<file path="src/rtl/regfile_pkg.sv">
// Shared definitions for the register-file writeback unit.
//   XLEN / HALF / REG_ADDR_W : datapath and register-address widths
//   wb_state_e               : writeback sequencer states
//   lane_entry_t             : one buffered retired result {rd, data}
package regfile_pkg;

  localparam int XLEN       = 64;
  localparam int HALF       = 32;
  localparam int REG_ADDR_W = 5;

  localparam int NUM_LANES  = 2;
  localparam int LANE_A     = 0;
  localparam int LANE_B     = 1;

  typedef enum logic [1:0] {
    WB_RUN    = 2'd0,
    WB_DRAIN  = 2'd1,
    WB_SWITCH = 2'd2
  } wb_state_e;

  typedef struct packed {
    logic [REG_ADDR_W-1:0] rd;
    logic [XLEN-1:0]       data;
  } lane_entry_t;

  // Register 0 is hardwired; entries targeting it are consumed without a write.
  function automatic logic is_reg_write(input lane_entry_t e);
    return e.rd != '0;
  endfunction

endpackage

</file>
<file path="src/rtl/regfile_writeback_unit_if.sv">
// Bus bundle between the execution lanes / register file and the writeback unit.
//   master : producer side (drives lane results and the mode request,
//            observes readies, the write port, mode and idle)
//   slave  : the writeback unit itself
interface regfile_writeback_unit_if;
  import regfile_pkg::*;

  logic                  mode_req;
  logic                  mode;

  logic                  a_valid;
  logic                  a_ready;
  logic [REG_ADDR_W-1:0] a_rd;
  logic [XLEN-1:0]       a_data;

  logic                  b_valid;
  logic                  b_ready;
  logic [REG_ADDR_W-1:0] b_rd;
  logic [XLEN-1:0]       b_data;

  logic                  write_enA;
  logic                  write_enB;
  logic [REG_ADDR_W-1:0] rdA;
  logic [REG_ADDR_W-1:0] rdB;
  logic [XLEN-1:0]       write_data;

  logic                  idle;

  modport master (
    output mode_req,
    output a_valid, a_rd, a_data,
    output b_valid, b_rd, b_data,
    input  mode, a_ready, b_ready,
    input  write_enA, write_enB, rdA, rdB, write_data,
    input  idle
  );

  modport slave (
    input  mode_req,
    input  a_valid, a_rd, a_data,
    input  b_valid, b_rd, b_data,
    output mode, a_ready, b_ready,
    output write_enA, write_enB, rdA, rdB, write_data,
    output idle
  );

endinterface

</file>
<file path="src/rtl/wb_lane_fifo.sv">
// Per-lane result FIFO.
//   clk, rst    : clock, synchronous flush (drops all entries)
//   push        : write push_entry (ignored when full)
//   pop         : drop the head entry (ignored when empty)
//   full, empty : occupancy flags
//   head        : oldest entry, valid while !empty
// Head is read straight from the array so an entry pushed at one edge can be
// popped at the very next edge.
module wb_lane_fifo
  import regfile_pkg::*;
#(
  parameter int unsigned DEPTH = 2
) (
  input  logic        clk,
  input  logic        rst,
  input  logic        push,
  input  lane_entry_t push_entry,
  input  logic        pop,
  output logic        full,
  output logic        empty,
  output lane_entry_t head
);

  localparam int unsigned AW = $clog2(DEPTH);
  localparam logic [AW:0] FULL_COUNT = (AW+1)'(DEPTH);

  lane_entry_t   mem_reg [DEPTH];
  logic [AW-1:0] wr_ptr_reg;
  logic [AW-1:0] rd_ptr_reg;
  logic [AW:0]   count_reg;
  logic          do_push;
  logic          do_pop;

  assign full    = (count_reg == FULL_COUNT);
  assign empty   = (count_reg == '0);
  assign do_push = push & ~full;
  assign do_pop  = pop & ~empty;
  assign head    = mem_reg[rd_ptr_reg];

  // Storage carries no reset; only the pointers define what is valid.
  always_ff @(posedge clk) begin
    if (do_push) begin
      mem_reg[wr_ptr_reg] <= push_entry;
    end
  end

  // DEPTH is a power of two, so the pointers wrap on natural overflow.
  always_ff @(posedge clk) begin
    if (rst) begin
      wr_ptr_reg <= '0;
      rd_ptr_reg <= '0;
      count_reg  <= '0;
    end else begin
      if (do_push) begin
        wr_ptr_reg <= wr_ptr_reg + AW'(1);
      end
      if (do_pop) begin
        rd_ptr_reg <= rd_ptr_reg + AW'(1);
      end
      case ({do_push, do_pop})
        2'b10:   count_reg <= count_reg + (AW+1)'(1);
        2'b01:   count_reg <= count_reg - (AW+1)'(1);
        default: count_reg <= count_reg;
      endcase
    end
  end

endmodule

</file>
<file path="src/rtl/regfile_writeback_unit.sv">
// Writeback unit for the split/unified 64-bit register file.
//   clk, rst : clock, synchronous active-high reset
//   bus      : lane A/B valid/ready result inputs, mode request, the
//              registered register-file write port (write_enA/B, rdA/B,
//              write_data), the current mode and the idle flag
// Each lane is buffered in its own FIFO. In split mode both lanes drain in
// parallel onto their half of the port; in unified mode a round-robin arbiter
// issues one full-width write per cycle on port A. A mode change first stops
// accepting, drains every buffered write, then flips the mode for one cycle.
module regfile_writeback_unit
  import regfile_pkg::*;
#(
  parameter int unsigned DEPTH      = 2,
  parameter logic        MODE_RESET = 1'b1
) (
  input logic                     clk,
  input logic                     rst,
  regfile_writeback_unit_if.slave bus
);

  wb_state_e state_reg;
  wb_state_e state_next;
  logic      mode_reg;
  logic      mode_next;
  // Round-robin pointer: 0 = lane A has priority, 1 = lane B.
  logic      rr_reg;
  logic      rr_next;

  logic                  write_en_a_reg,  write_en_a_next;
  logic                  write_en_b_reg,  write_en_b_next;
  logic [REG_ADDR_W-1:0] rd_a_reg,        rd_a_next;
  logic [REG_ADDR_W-1:0] rd_b_reg,        rd_b_next;
  logic [XLEN-1:0]       write_data_reg,  write_data_next;

  logic [NUM_LANES-1:0] lane_valid;
  logic [NUM_LANES-1:0] lane_ready;
  logic [NUM_LANES-1:0] lane_push;
  logic [NUM_LANES-1:0] lane_pop;
  logic [NUM_LANES-1:0] lane_full;
  logic [NUM_LANES-1:0] lane_empty;
  lane_entry_t          lane_in   [NUM_LANES];
  lane_entry_t          lane_head [NUM_LANES];

  logic        grant_lane;
  logic        granted;
  lane_entry_t sel_entry;

  assign lane_valid[LANE_A] = bus.a_valid;
  assign lane_valid[LANE_B] = bus.b_valid;
  assign lane_in[LANE_A]    = '{rd: bus.a_rd, data: bus.a_data};
  assign lane_in[LANE_B]    = '{rd: bus.b_rd, data: bus.b_data};

  // ------------------------------------------------------------------
  // Lane buffers. Ready looks only at state and fullness, never at valid,
  // so a full FIFO refuses even when it is popping in the same cycle.
  // ------------------------------------------------------------------
  for (genvar gi = 0; gi < NUM_LANES; gi++) begin : g_lane
    assign lane_ready[gi] = (state_reg == WB_RUN) & ~lane_full[gi] & ~rst;
    assign lane_push[gi]  = lane_valid[gi] & lane_ready[gi];

    wb_lane_fifo #(
      .DEPTH (DEPTH)
    ) u_fifo (
      .clk        (clk),
      .rst        (rst),
      .push       (lane_push[gi]),
      .push_entry (lane_in[gi]),
      .pop        (lane_pop[gi]),
      .full       (lane_full[gi]),
      .empty      (lane_empty[gi]),
      .head       (lane_head[gi])
    );
  end

  // ------------------------------------------------------------------
  // Issue selection for the next port cycle. Issuing continues in every
  // state; while draining it empties the FIFOs in the current mode.
  // ------------------------------------------------------------------
  always_comb begin
    lane_pop        = '0;
    rr_next         = rr_reg;
    grant_lane      = 1'b0;
    granted         = 1'b0;
    sel_entry       = '0;
    write_en_a_next = 1'b0;
    write_en_b_next = 1'b0;
    rd_a_next       = '0;
    rd_b_next       = '0;
    write_data_next = '0;

    if (mode_reg) begin
      // Unified: one grant per cycle; the pointer moves only on contention.
      if (!lane_empty[LANE_A] && !lane_empty[LANE_B]) begin
        grant_lane = rr_reg;
        granted    = 1'b1;
        rr_next    = ~rr_reg;
      end else if (!lane_empty[LANE_A]) begin
        grant_lane = 1'b0;
        granted    = 1'b1;
      end else if (!lane_empty[LANE_B]) begin
        grant_lane = 1'b1;
        granted    = 1'b1;
      end

      if (granted) begin
        lane_pop[grant_lane] = 1'b1;
        sel_entry            = lane_head[grant_lane];
        // An rd=0 entry still burns its slot but produces no write.
        if (is_reg_write(sel_entry)) begin
          write_en_a_next = 1'b1;
          rd_a_next       = sel_entry.rd;
          write_data_next = sel_entry.data;
        end
      end
    end else begin
      // Split: each lane owns a port and a 32-bit half of write_data.
      lane_pop = ~lane_empty;
      if (!lane_empty[LANE_A] && is_reg_write(lane_head[LANE_A])) begin
        write_en_a_next            = 1'b1;
        rd_a_next                  = lane_head[LANE_A].rd;
        write_data_next[HALF-1:0]  = lane_head[LANE_A].data[HALF-1:0];
      end
      if (!lane_empty[LANE_B] && is_reg_write(lane_head[LANE_B])) begin
        write_en_b_next              = 1'b1;
        rd_b_next                    = lane_head[LANE_B].rd;
        write_data_next[XLEN-1:HALF] = lane_head[LANE_B].data[HALF-1:0];
      end
    end
  end

  // ------------------------------------------------------------------
  // Mode sequencer.
  // ------------------------------------------------------------------
  always_comb begin
    state_next = state_reg;
    mode_next  = mode_reg;
    unique case (state_reg)
      WB_RUN: begin
        if (bus.mode_req != mode_reg) begin
          state_next = WB_DRAIN;
        end
      end
      WB_DRAIN: begin
        // The last popped write is still on the port for one cycle after the
        // FIFOs go empty; wait for it so the switch never splits a write.
        if ((&lane_empty) && !write_en_a_reg && !write_en_b_reg) begin
          state_next = WB_SWITCH;
        end
      end
      WB_SWITCH: begin
        // The request may have reverted while draining; take whatever it is now.
        mode_next  = bus.mode_req;
        state_next = WB_RUN;
      end
      default: begin
        state_next = WB_RUN;
      end
    endcase
  end

  always_ff @(posedge clk) begin
    if (rst) begin
      state_reg      <= WB_RUN;
      mode_reg       <= MODE_RESET;
      rr_reg         <= 1'b0;
      write_en_a_reg <= 1'b0;
      write_en_b_reg <= 1'b0;
      rd_a_reg       <= '0;
      rd_b_reg       <= '0;
      write_data_reg <= '0;
    end else begin
      state_reg      <= state_next;
      mode_reg       <= mode_next;
      rr_reg         <= rr_next;
      write_en_a_reg <= write_en_a_next;
      write_en_b_reg <= write_en_b_next;
      rd_a_reg       <= rd_a_next;
      rd_b_reg       <= rd_b_next;
      write_data_reg <= write_data_next;
    end
  end

  assign bus.a_ready    = lane_ready[LANE_A];
  assign bus.b_ready    = lane_ready[LANE_B];
  assign bus.mode       = mode_reg;
  assign bus.write_enA  = write_en_a_reg;
  assign bus.write_enB  = write_en_b_reg;
  assign bus.rdA        = rd_a_reg;
  assign bus.rdB        = rd_b_reg;
  assign bus.write_data = write_data_reg;
  assign bus.idle       = (&lane_empty) & ~write_en_a_reg & ~write_en_b_reg &
                          (state_reg == WB_RUN);

endmodule

</file>
<file path="src/flat_wrapper.sv">
// flat-port wrapper written by rule: the top's interface ports become plain ports
module regfile_writeback_unit_flat import regfile_pkg::*;
#(
  parameter int unsigned DEPTH      = 2,
  parameter logic        MODE_RESET = 1'b1
)
  (clk, rst, bus_mode_req, bus_a_valid, bus_a_rd, bus_a_data, bus_b_valid, bus_b_rd, bus_b_data, bus_mode, bus_a_ready, bus_b_ready, bus_write_enA, bus_write_enB, bus_rdA, bus_rdB, bus_write_data, bus_idle);
  regfile_writeback_unit_if bus_i ();
  input logic clk;
  input logic rst;
  input wire logic [$bits(bus_i.mode_req)-1:0] bus_mode_req;
  input wire logic [$bits(bus_i.a_valid)-1:0] bus_a_valid;
  input wire logic [$bits(bus_i.a_rd)-1:0] bus_a_rd;
  input wire logic [$bits(bus_i.a_data)-1:0] bus_a_data;
  input wire logic [$bits(bus_i.b_valid)-1:0] bus_b_valid;
  input wire logic [$bits(bus_i.b_rd)-1:0] bus_b_rd;
  input wire logic [$bits(bus_i.b_data)-1:0] bus_b_data;
  output wire logic [$bits(bus_i.mode)-1:0] bus_mode;
  output wire logic [$bits(bus_i.a_ready)-1:0] bus_a_ready;
  output wire logic [$bits(bus_i.b_ready)-1:0] bus_b_ready;
  output wire logic [$bits(bus_i.write_enA)-1:0] bus_write_enA;
  output wire logic [$bits(bus_i.write_enB)-1:0] bus_write_enB;
  output wire logic [$bits(bus_i.rdA)-1:0] bus_rdA;
  output wire logic [$bits(bus_i.rdB)-1:0] bus_rdB;
  output wire logic [$bits(bus_i.write_data)-1:0] bus_write_data;
  output wire logic [$bits(bus_i.idle)-1:0] bus_idle;
  assign bus_i.mode_req = bus_mode_req;
  assign bus_i.a_valid = bus_a_valid;
  assign bus_i.a_rd = bus_a_rd;
  assign bus_i.a_data = bus_a_data;
  assign bus_i.b_valid = bus_b_valid;
  assign bus_i.b_rd = bus_b_rd;
  assign bus_i.b_data = bus_b_data;
  assign bus_mode = bus_i.mode;
  assign bus_a_ready = bus_i.a_ready;
  assign bus_b_ready = bus_i.b_ready;
  assign bus_write_enA = bus_i.write_enA;
  assign bus_write_enB = bus_i.write_enB;
  assign bus_rdA = bus_i.rdA;
  assign bus_rdB = bus_i.rdB;
  assign bus_write_data = bus_i.write_data;
  assign bus_idle = bus_i.idle;
  regfile_writeback_unit #(.DEPTH(DEPTH), .MODE_RESET(MODE_RESET)) u_core (.clk(clk), .rst(rst), .bus(bus_i));
endmodule
</file>
<file path="config.mk">
export PLATFORM = ihp-sg13g2
export DESIGN_NAME = regfile_writeback_unit_flat
export DESIGN_NICKNAME = d
export VERILOG_FILES = /design/src/rtl/regfile_pkg.sv /design/src/rtl/regfile_writeback_unit_if.sv /design/src/rtl/wb_lane_fifo.sv /design/src/rtl/regfile_writeback_unit.sv /design/src/flat_wrapper.sv
export SDC_FILE = /design/constraint.sdc
export NUM_CORES = 1
export LEC_CHECK = 0
export BUFFER_PORTS_ARGS = -buffer_cell sg13g2_buf_2
export CAP_MARGIN = 15
export CORE_MARGIN = 25
export CORE_UTILIZATION = 32
export DETAILED_ROUTE_END_ITERATION = 16
export SLEW_MARGIN = 20
export SYNTH_ARGS = -nofsm -noshare
export SYNTH_HDL_FRONTEND = slang
export SYNTH_SLANG_ARGS = --single-unit
</file>
<file path="constraint.sdc">
create_clock -name clk -period 1.8 [get_ports clk]
set_clock_uncertainty 0.15 [all_clocks]
set_input_delay 0.36 -clock clk [delete_from_list [all_inputs] [get_ports clk]]
set_output_delay 0.36 -clock clk [all_outputs]
set_load 0.02 [all_outputs]
</file>
==> metrics.yaml, run 1 <==
status:
  status: "completed"
clock_network:
  numCtsBuffers: 55
  h-tree-depth: 3
  cts.sinks: 366
  insertion_delay_ns: 0.28
  cts_root_buf: "buf_16"
  cts_buffer_depth: 3
  cts.reportedPaths.clkPinSlew_ns: 0.02
  cts_resized: 0
  cts_tree: "built"
  post-cts-setup-buffers: 0
  ctsHoldBuffers: 0
timing:
  setup_violations: 0
  period_share_pct: 91.2
  worstMarginPinSlew_ns: 0.294
  finalHoldViolCount: 0
  holdWs_ns: 0.131
  setup_tns_ns: 0
  slew_headroom_pct: 88.3
  fin_crit_ns: 1.64
  rsz0062_at_grt: "no"
  drv_fanout: 0
  fmax_mhz: 609
  slew_violations: 0
  setup_ws_ns: 0.158
floorplanning:
  n_tap_cell: 0
  ioPinCount: 223
  fp.dieW_um: 352
  rows: 79
  start_util_pct: 32.5
  die_h_um: 352
  design.core.area_um2: 90200
  die_area_um2: 124000
setup_path:
  required_ns: 1.79
  crit_slowest_cell: "a21o_1"
  crit_path_start_kind: "register"
  startpoint: "u_core.g_lane[0].u_fifo.count_reg[0]"
  criticalPathCategory: "register to register"
  reg2reg_slack_ns: 0.16
  cp_slowest_stage_delay_ns: 0.26
  crit_fanout: 8
  r2r-end: "u_core.bus.write_data[52]"
  worstRegToRegCells: 7
  end_kind: "register"
  crit_chain: "or2_1 > a21o_1 > nand3_1 > and2_1 > buf_4 > buf_1 > o21ai_1"
  arrival_ns: 1.63
  r2r_start: "u_core.g_lane[0].u_fifo.count_reg[0]"
synthesis:
  synth_mux_area_share_pct: 21.7
  synth_xor_xnor_area_share_pct: 0.347
  synth_seq_cells: 366
  netlist_area_um2: 29300
  synth_compound_area_share_pct: 5.73
  yosys_warnings: 1
  syn_inst: 1236
  synth.distinct_cells: 30
  ys.flop_type: "dfrbpq_1"
  syn_area_per_cell_um2: 23.7
  yosysSeqAreaShare_pct: 61.3
  synth_comb_area_leader: "multiplexers"
  synthSimpleGateAreaFrac_pct: 6.77
placement:
  place_hpwl_um: 53300
  dpl-instance-area_um2: 33900
  pre_cts_slack_ns: 0.0731
  place.gp.congestion: 0.543
  dp.cells: 1864
  io_buffers: 222
grt:
  grt_max_degree: 9
  use_metal4_pct: 0.0753
  grt-busiest-layer: "Metal3"
  grt_pass1_wl_um: 92600
  antenna_found_initial: 0
  use_metal2_pct: 13.2
  grt_usage_pct: 6.75
  grt_pass1_vias: 11732
  gr-total-overflow: 0
  gr-usage-metal3_pct: 13.6
power:
  leakage_nw: 3590
  ir_worst_vdd_mv: 7.10
  cellPowerDensity_nw_per_um2: 803
  fin_total_pwr_mw: 29.3
final_layout:
  syn2layout_area_growth_pct: 24.8
  num-fill-cells: 5380
  drive_above_1_share_pct: 17.1
  fin_area_um2: 36500
  seq_area_um2: 17900
  diodes: 0
  multi_input_area_um2: 10100
  num-nets-final: 2064
  largest_reg_flops: 276
  fin_cells: 1922
  utilization_pct: 40.5
detailed_routing:
  first_pass_iters: 5
  drc_errors: 0
  wl_um: 64500
  dr_total_vias: 10335
  via_per_inst: 5.38
  wl_per_cell_um: 33.6
  drtIter0Drc: 414
  ant_nets: 0
run:
  maxCapViolations: 0
worst_hold_path:
  hp-start: "bus_a_data[28]"
  min-delay-path-class: "primary input to register"
  hold_end: "u_core.g_lane[0].u_fifo.mem_reg[0][28]"
  hold_depth: 2
==> per-layer routing <==
| metal | vias up | share of wire [%] | wire, um |
|---|---|---|---|
| Metal3 | 94 | 56 | 36000 |
| Metal5 | - | 0.26 | 166 |
| Metal4 | 6 | 1.3 | 869 |
| Metal2 | 4615 | 43 | 27500 |
| Metal1 | 5620 | - | - |
==> critical path, delay by kind of cell (launching register included) <==
family | cells | cell delay [ns]
flip-flops | 1 | 0.24
buffers and inverters | 2 | 0.30
AND/OR/NAND/NOR | 3 | 0.40
AO/OA/AOI/OAI | 2 | 0.41
==> area by class of cell <==
class,instances,share of cell area [%]
Sequential cell,366,49.1
Multi-Input combinational cell,771,27.7
Timing Repair Buffer,354,8.73
Tie cell,366,7.27
Clock buffer,57,7.08
Inverter,7,0.104
Clock inverter,1,0.0199
==> Yosys cell counts (5+ instances only) <==
| cell type | count | area (um^2) |
|---|---|---|
| dfrbpq_1 | 366 | 17900 |
| mux2_1 | 350 | 6350 |
| a21oi_1 | 103 | 934 |
| nor2b_1 | 70 | 635 |
| o21ai_1 | 69 | 626 |
| nor2_1 | 50 | 363 |
| nand2_1 | 40 | 290 |
| or2_1 | 36 | 327 |
| buf_1 | 32 | 232 |
| buf_2 | 28 | 254 |
| buf_8 | 16 | 377 |
| buf_4 | 12 | 174 |
| a22oi_1 | 7 | 75.9 |
| inv_1 | 7 | 38.1 |
| nand3_1 | 7 | 63.5 |
| and2_1 | 6 | 54.4 |
| nand4_1 | 6 | 65.3 |
| nor3_1 | 5 | 45.4 |
| nor4_1 | 5 | 54.4 |
| xnor2_1 | 5 | 72.6 |
==> worst max-delay path by stage <==
stage,endpoint,slack [ns],cells past startpoint
after floorplan,u_core.g_lane[1].u_fifo.mem_reg[0][68],0.33,8
after global placement,u_core.g_lane[0].u_fifo.mem_reg[1][16],0.11,7
after detailed placement,u_core.g_lane[0].u_fifo.mem_reg[1][16],0.07,7
after CTS,bus_idle,0.03,4
after global routing,bus_idle,0.01,4
final,u_core.bus.write_data[52],0.16,7
==> placed cells by master, fill, tap and decap left out, types with 2 or more instances in the layout <==
cell | synthesis | layout
tiehi | 1 | 366
nand4_1 | 6 | 6
nand2b_1 | 3 | 3
dfrbpq_1 | 366 | 366
nand2_1 | 40 | 40
xnor2_1 | 5 | 5
buf_2 | 28 | 247
buf_16 | 3 | 57
or2_1 | 36 | 36
and2_1 | 6 | 6
buf_8 | 16 | 3
inv_1 | 7 | 7
nor2_1 | 50 | 50
xor2_1 | 2 | 2
o21ai_1 | 69 | 69
nor2b_1 | 70 | 70
mux2_1 | 350 | 350
buf_4 | 12 | 17
nand3_1 | 7 | 7
nor3_1 | 5 | 4
nor4_1 | 5 | 5
a21oi_1 | 103 | 103
a22oi_1 | 7 | 7
nor3_2 | 1 | 2
a21o_1 | 2 | 2
buf_1 | 32 | 87
==> kinds of logic (layout without fill, tap and decap cells) <==
group / Yosys count / count (layout)
buffers and inverters: 98 / 419
other: 1 / 366
DFF: 366 / 366
AOI/OAI and AO/OA: 182 / 182
and+or+nand+nor: 232 / 232
muxes: 350 / 350
xor gates and xnor gates: 7 / 7
==> where the power goes <==
group	total [mW]	internal, mW	switching [mW]
clock network	7.02	4.61	2.41
registers	16.5	15.4	1.13
logic	5.84	3.15	2.69
(Power assumes the default switching activity.)
==> run 2: changes to the inputs <==
--- a/config.mk
+++ b/config.mk
@@ -5,7 +5,7 @@
 export SDC_FILE = /design/constraint.sdc
 export NUM_CORES = 1
 export LEC_CHECK = 0
-export BUFFER_PORTS_ARGS = -buffer_cell sg13g2_buf_2
+export BUFFER_PORTS_ARGS = -buffer_cell sg13g2_buf_4
 export CAP_MARGIN = 15
 export CORE_MARGIN = 25
 export CORE_UTILIZATION = 32
==> constraint.sdc (replaced) <==
create_clock -name clk -period 2.05 [get_ports clk]
set_clock_uncertainty 0.15 [all_clocks]
set_input_delay 0.41 -clock clk [delete_from_list [all_inputs] [get_ports clk]]
set_output_delay 0.41 -clock clk [all_outputs]
set_load 0.02 [all_outputs]
==> run 2 against run 1 <==
Net effect:
- final area rose by 2.9%
- sequential cell count did not move
- die area did not move
- highest routed layer is now Metal4
==> metrics.yaml, run 2 (synthesized netlist as in run 1, its figures left out) <==
setup_path:
  crit_chain: "nor2_1 > nand3_1 > nor3_1 > buf_4"
  reg2reg_slack_ns: 0.31
  cp_slowest_stage_delay_ns: 0.21
  criticalPathCategory: "register to primary output"
  startpoint: "u_core.g_lane[0].u_fifo.count_reg[0]"
  required_ns: 1.49
  r2r-end: "u_core.bus.write_data[14]"
  r2r_start: "u_core.g_lane[0].u_fifo.count_reg[0]"
  worstRegToRegCells: 7
  end_kind: "primary output"
  crit_fanout: 6
  crit_slowest_cell: "dfrbpq_1"
  crit_path_start_kind: "register"
  arrival_ns: 1.24
floorplanning:
  start_util_pct: 32.5
  ioPinCount: 223
  die_area_um2: 124000
  n_tap_cell: 0
  fp.dieW_um: 352
  die_h_um: 352
  rows: 79
  design.core.area_um2: 90200
grt:
  grt_pass1_wl_um: 92100
  grt_usage_pct: 6.72
  grt_pass1_vias: 11555
  antenna_found_initial: 0
  grt_max_degree: 9
  gr-total-overflow: 0
final_layout:
  fin_cells: 1915
  drive_above_1_share_pct: 16.2
  syn2layout_area_growth_pct: 28.5
  num-fill-cells: 5268
  largest_reg_flops: 276
  mostFrequentLayoutCells: "366 x dfrbpq_1, 366 x tiehi, 350 x mux2_1"
  diodes: 0
  num-nets-final: 2057
detailed_routing:
  dr_total_vias: 10225
  wl_per_cell_um: 33.5
  ant_nets: 0
  drc_errors: 0
  drtIter0Drc: 305
  via_per_inst: 5.34
  first_pass_iters: 4
  wl_um: 64100
timing:
  worstMarginPinSlew_ns: 0.277
  setup_tns_ns: 0
  drv_fanout: 0
  finalHoldViolCount: 0
  slew_headroom_pct: 89.0
  setup_ws_ns: 0.254
  slew_violations: 0
  fin_crit_ns: 1.80
  fmax_mhz: 557
  rsz0062_at_grt: "no"
  period_share_pct: 87.6
  setup_violations: 0
power:
  cellPowerDensity_nw_per_um2: 691
  fin_total_pwr_mw: 26.0
  ir_worst_vdd_mv: 22.1
  leakage_nw: 3570
placement:
  io_buffers: 222
  pre_cts_slack_ns: 0.143
  dp.cells: 1857
  place_hpwl_um: 53100
  place.gp.congestion: 0.532
clock_network:
  insertion_delay_ns: 0.28
  cts_resized: 0
  post-cts-setup-buffers: 0
  cts_root_buf: "buf_16"
  cts_buffer_depth: 3
  h-tree-depth: 3
  numCtsBuffers: 55
  cts.reportedPaths.clkPinSlew_ns: 0.02
  ctsHoldBuffers: 0
  cts.sinks: 366
  cts_tree: "built"
worst_hold_path:
  hp-start: "u_core.g_lane[1].u_fifo.mem_reg[0][46]"
  hold_end: "u_core.g_lane[1].u_fifo.mem_reg[0][46]"
  hold_depth: 1
  min-delay-path-class: "register to register"
status:
  status: "completed"
run:
  maxCapViolations: 0
run 2: changes by cell type in the layout (fill, tap and decap cells not counted):
cell,before,now
buf_2,247,16
buf_4,17,231
buf_1,87,98
buf_8,3,2
nor3_1,4,5
nor3_2,2,1
run 2: critical path: cells and delay by family (launching register included):
family                 cells  cell delay [ns]
DFF                        1             0.21
buffers and inverters      1             0.17
and+or+nand+nor            3             0.58
run 2: metrics by stage:
step | utilization, % | area (um^2) | hold WS, ns
final | 41.7 | 37600 | 0.160
after global placement | 38.8 | 35000 | 0.155
after floorplan | - | 31900 | 0.137
after global routing | 41.7 | 37600 | 0.125
after detailed placement | 38.8 | 35000 | 0.155
after CTS | 41.7 | 37600 | 0.128
run 2: layout make-up:
cell class | count | area, um^2 | area share [%]
clock buffer | 57 | 2590 | 6.88
multi-input combinational | 771 | 10100 | 26.9
sequential | 366 | 17900 | 47.7
clock inverter | 1 | 7.26 | 0.0193
inverter | 7 | 38.1 | 0.101
tie | 366 | 2660 | 7.07
timing repair buffer | 347 | 4260 | 11.3
run 2: worst max path at each step:
| stage | endpoint | slack (ns) | cells after the start |
|---|---|---|---|
| final | bus_idle | 0.25 | 4 |
| after global routing | bus_idle | 0.04 | 4 |
| after CTS | bus_idle | 0.15 | 4 |
| after detailed placement | u_core.g_lane[1].u_fifo.mem_reg[0][35] | 0.14 | 7 |
| after global placement | u_core.g_lane[0].u_fifo.mem_reg[1][18] | 0.17 | 7 |
| after floorplan | u_core.g_lane[1].u_fifo.mem_reg[0][68] | 0.53 | 8 |
run 2: power by group:
| part | total [mW] | internal, mW | switching [mW] |
|---|---|---|---|
| Combinational | 5.30 | 2.98 | 2.32 |
| Sequential | 14.5 | 13.5 | 1.02 |
| Clock | 6.16 | 4.04 | 2.12 |
| Total | 26.0 | 20.5 | 5.45 |
run 2: metal layers:
layer   vias up  wire [um]  GRT usage (%)
Metal5        -          0              0
Metal4        0        504              0
Metal3       74      36500           13.8
Metal2     4565      27100           13.0
Metal1     5586          -              -
==> run 3: changes to the inputs <==
--- a/config.mk
+++ b/config.mk
@@ -10,7 +10,7 @@
 export CORE_MARGIN = 25
 export CORE_UTILIZATION = 32
 export DETAILED_ROUTE_END_ITERATION = 16
-export SLEW_MARGIN = 20
+export GPL_TIMING_DRIVEN = 0
 export SYNTH_ARGS = -nofsm -noshare
 export SYNTH_HDL_FRONTEND = slang
 export SYNTH_SLANG_ARGS = --single-unit
==> run 3 against run 2 <==
Net effect:
- count of clock-buffer cells in the layout unchanged
- clock power about the same
- final area increased by 1.9%
- register-to-register slack got worse by 0.19 ns
- critical path depth increased by 7
- total power increased by 1.3%
- via count increased by 2.4%
- cell count increased by 2.1%
- combinational power increased by 6.2%
- critical path type is now register to register
- utilization increased by 0.80 points
- setup slack got worse by 0.14 ns
- critical endpoint is now u_core.g_lane[1].u_fifo.mem_reg[1][58]
- global-route usage increased by 0.73 points
==> metrics.yaml, run 3 (synthesized netlist as in run 1, its figures left out) <==
clock_network:
  cts.sinks: 366
  cts_root_buf: "buf_16"
  numCtsBuffers: 55
  cts_tree: "built"
  insertion_delay_ns: 0.28
  ctsHoldBuffers: 0
  cts_buffer_depth: 3
  h-tree-depth: 3
  cts.reportedPaths.clkPinSlew_ns: 0.02
final_layout:
  fin_cells: 1956
  largest_reg_flops: 276
  diodes: 0
  drive_above_1_share_pct: 18.3
  syn2layout_area_growth_pct: 30.9
  num-nets-final: 2098
  mostFrequentLayoutCells: "366 x dfrbpq_1, 366 x tiehi, 350 x mux2_1"
detailed_routing:
  drc_errors: 0
  via_per_inst: 5.35
  first_pass_iters: 4
  drtIter0Drc: 367
  wl_per_cell_um: 36.6
  wl_um: 71500
  ant_nets: 0
  dr_total_vias: 10469
setup_path:
  crit_slowest_cell: "nand4_1"
  required_ns: 2.05
  cp_slowest_stage_delay_ns: 0.22
  crit_path_start_kind: "register"
  crit_buf_inv: 8
  arrival_ns: 1.94
  crit_fanout: 8
  end_kind: "register"
  crit_chain: "buf_4 > nor3_2 > buf_4 > buf_2 > nand4_1 > buf_4 > buf_4 > buf_2 > buf_4 > buf_2 > mux2_1"
  cpMostUsedCell: "buf_4"
  crit_family: "buffers and inverters"
  criticalPathCategory: "register to register"
timing:
  setup_ws_ns: 0.117
  period_share_pct: 94.3
  slew_headroom_pct: 86.2
  fin_crit_ns: 1.93
  fmax_mhz: 517
  setup_tns_ns: 0
  finalHoldViolCount: 0
  setup_violations: 0
  rsz0062_at_grt: "no"
  drv_fanout: 0
  worstMarginPinSlew_ns: 0.347
  slew_violations: 0
power:
  ir_worst_vdd_mv: 19.3
  cellPowerDensity_nw_per_um2: 687
  fin_total_pwr_mw: 26.3
  leakage_nw: 3530
floorplanning:
  design.core.area_um2: 90200
  fp.dieW_um: 352
  die_area_um2: 124000
  die_h_um: 352
  rows: 79
  ioPinCount: 223
  n_tap_cell: 0
  start_util_pct: 32.5
placement:
  place.gp.congestion: 0.538
  place_hpwl_um: 59500
  pre_cts_slack_ns: -0.423
  dp.cells: 1896
  io_buffers: 221
grt:
  grt_pass1_wl_um: 101000
  antenna_found_initial: 0
  gr-total-overflow: 0
  grt_max_degree: 9
  grt_usage_pct: 7.46
  grt_pass1_vias: 11950
run:
  maxCapViolations: 0
status:
  status: "completed"
worst_hold_path:
  min-delay-path-class: "register to register"
run 3: through the flow:
step | hold WS [ns] | cell area, um^2 | util [%]
2_1_floorplan | 0.137 | 31900 | -
4_1_cts | 0.123 | 38300 | 42.4
5_1_grt | 0.129 | 38300 | 42.5
6_report | 0.163 | 38300 | 42.5
3_3_place_gp | 0.151 | 35100 | 38.9
3_5_place_dp | 0.156 | 35700 | 39.5
run 3: cell type report:
class | count | area [um^2]
buffer | 91 | 1190
tie | 366 | 2660
multi-input combinational | 771 | 10100
clock inverter | 1 | 7.26
sequential | 366 | 17900
clock buffer | 57 | 2590
timing repair buffer | 297 | 3790
fill | 5262 | 51900
inverter | 7 | 38.1
run 3: metal layers:
layer / track usage [%] / up-vias / wire length, um
Metal3: 15.4 / 68 / 41000
Metal4: 0 / 4 / 363
Metal5: 0 / - / 77
Metal1: - / 5682 / -
Metal2: 14.2 / 4715 / 30100
run 3: final timing paths:
path / start / end / slack, ns / cells past startpoint
setup / recovery: u_core.state_reg[0] / u_core.g_lane[1].u_fifo.mem_reg[1][58] / 0.12 / 11
hold reg to reg: u_core.g_lane[0].u_fifo.mem_reg[1][23] / u_core.g_lane[0].u_fifo.mem_reg[1][23] / 0.16 / 1
setup reg to reg: u_core.state_reg[0] / u_core.g_lane[1].u_fifo.mem_reg[1][58] / 0.12 / 11
hold / removal: u_core.g_lane[0].u_fifo.mem_reg[1][23] / u_core.g_lane[0].u_fifo.mem_reg[1][23] / 0.16 / 1
run 3: timing repair:
item | CTS | global route
endpoints found under the setup margin | 25 | 49
resized for setup | 8 | 10
setup buffers | 0 | 2
pin swaps | 1 | 1
run 3: where the power goes:
group,switching (mW),internal [mW],total (mW)
Sequential,0.997,13.5,14.5
Combinational,2.48,3.16,5.63
Clock,2.14,4.04,6.19
Total,5.62,20.7,26.3
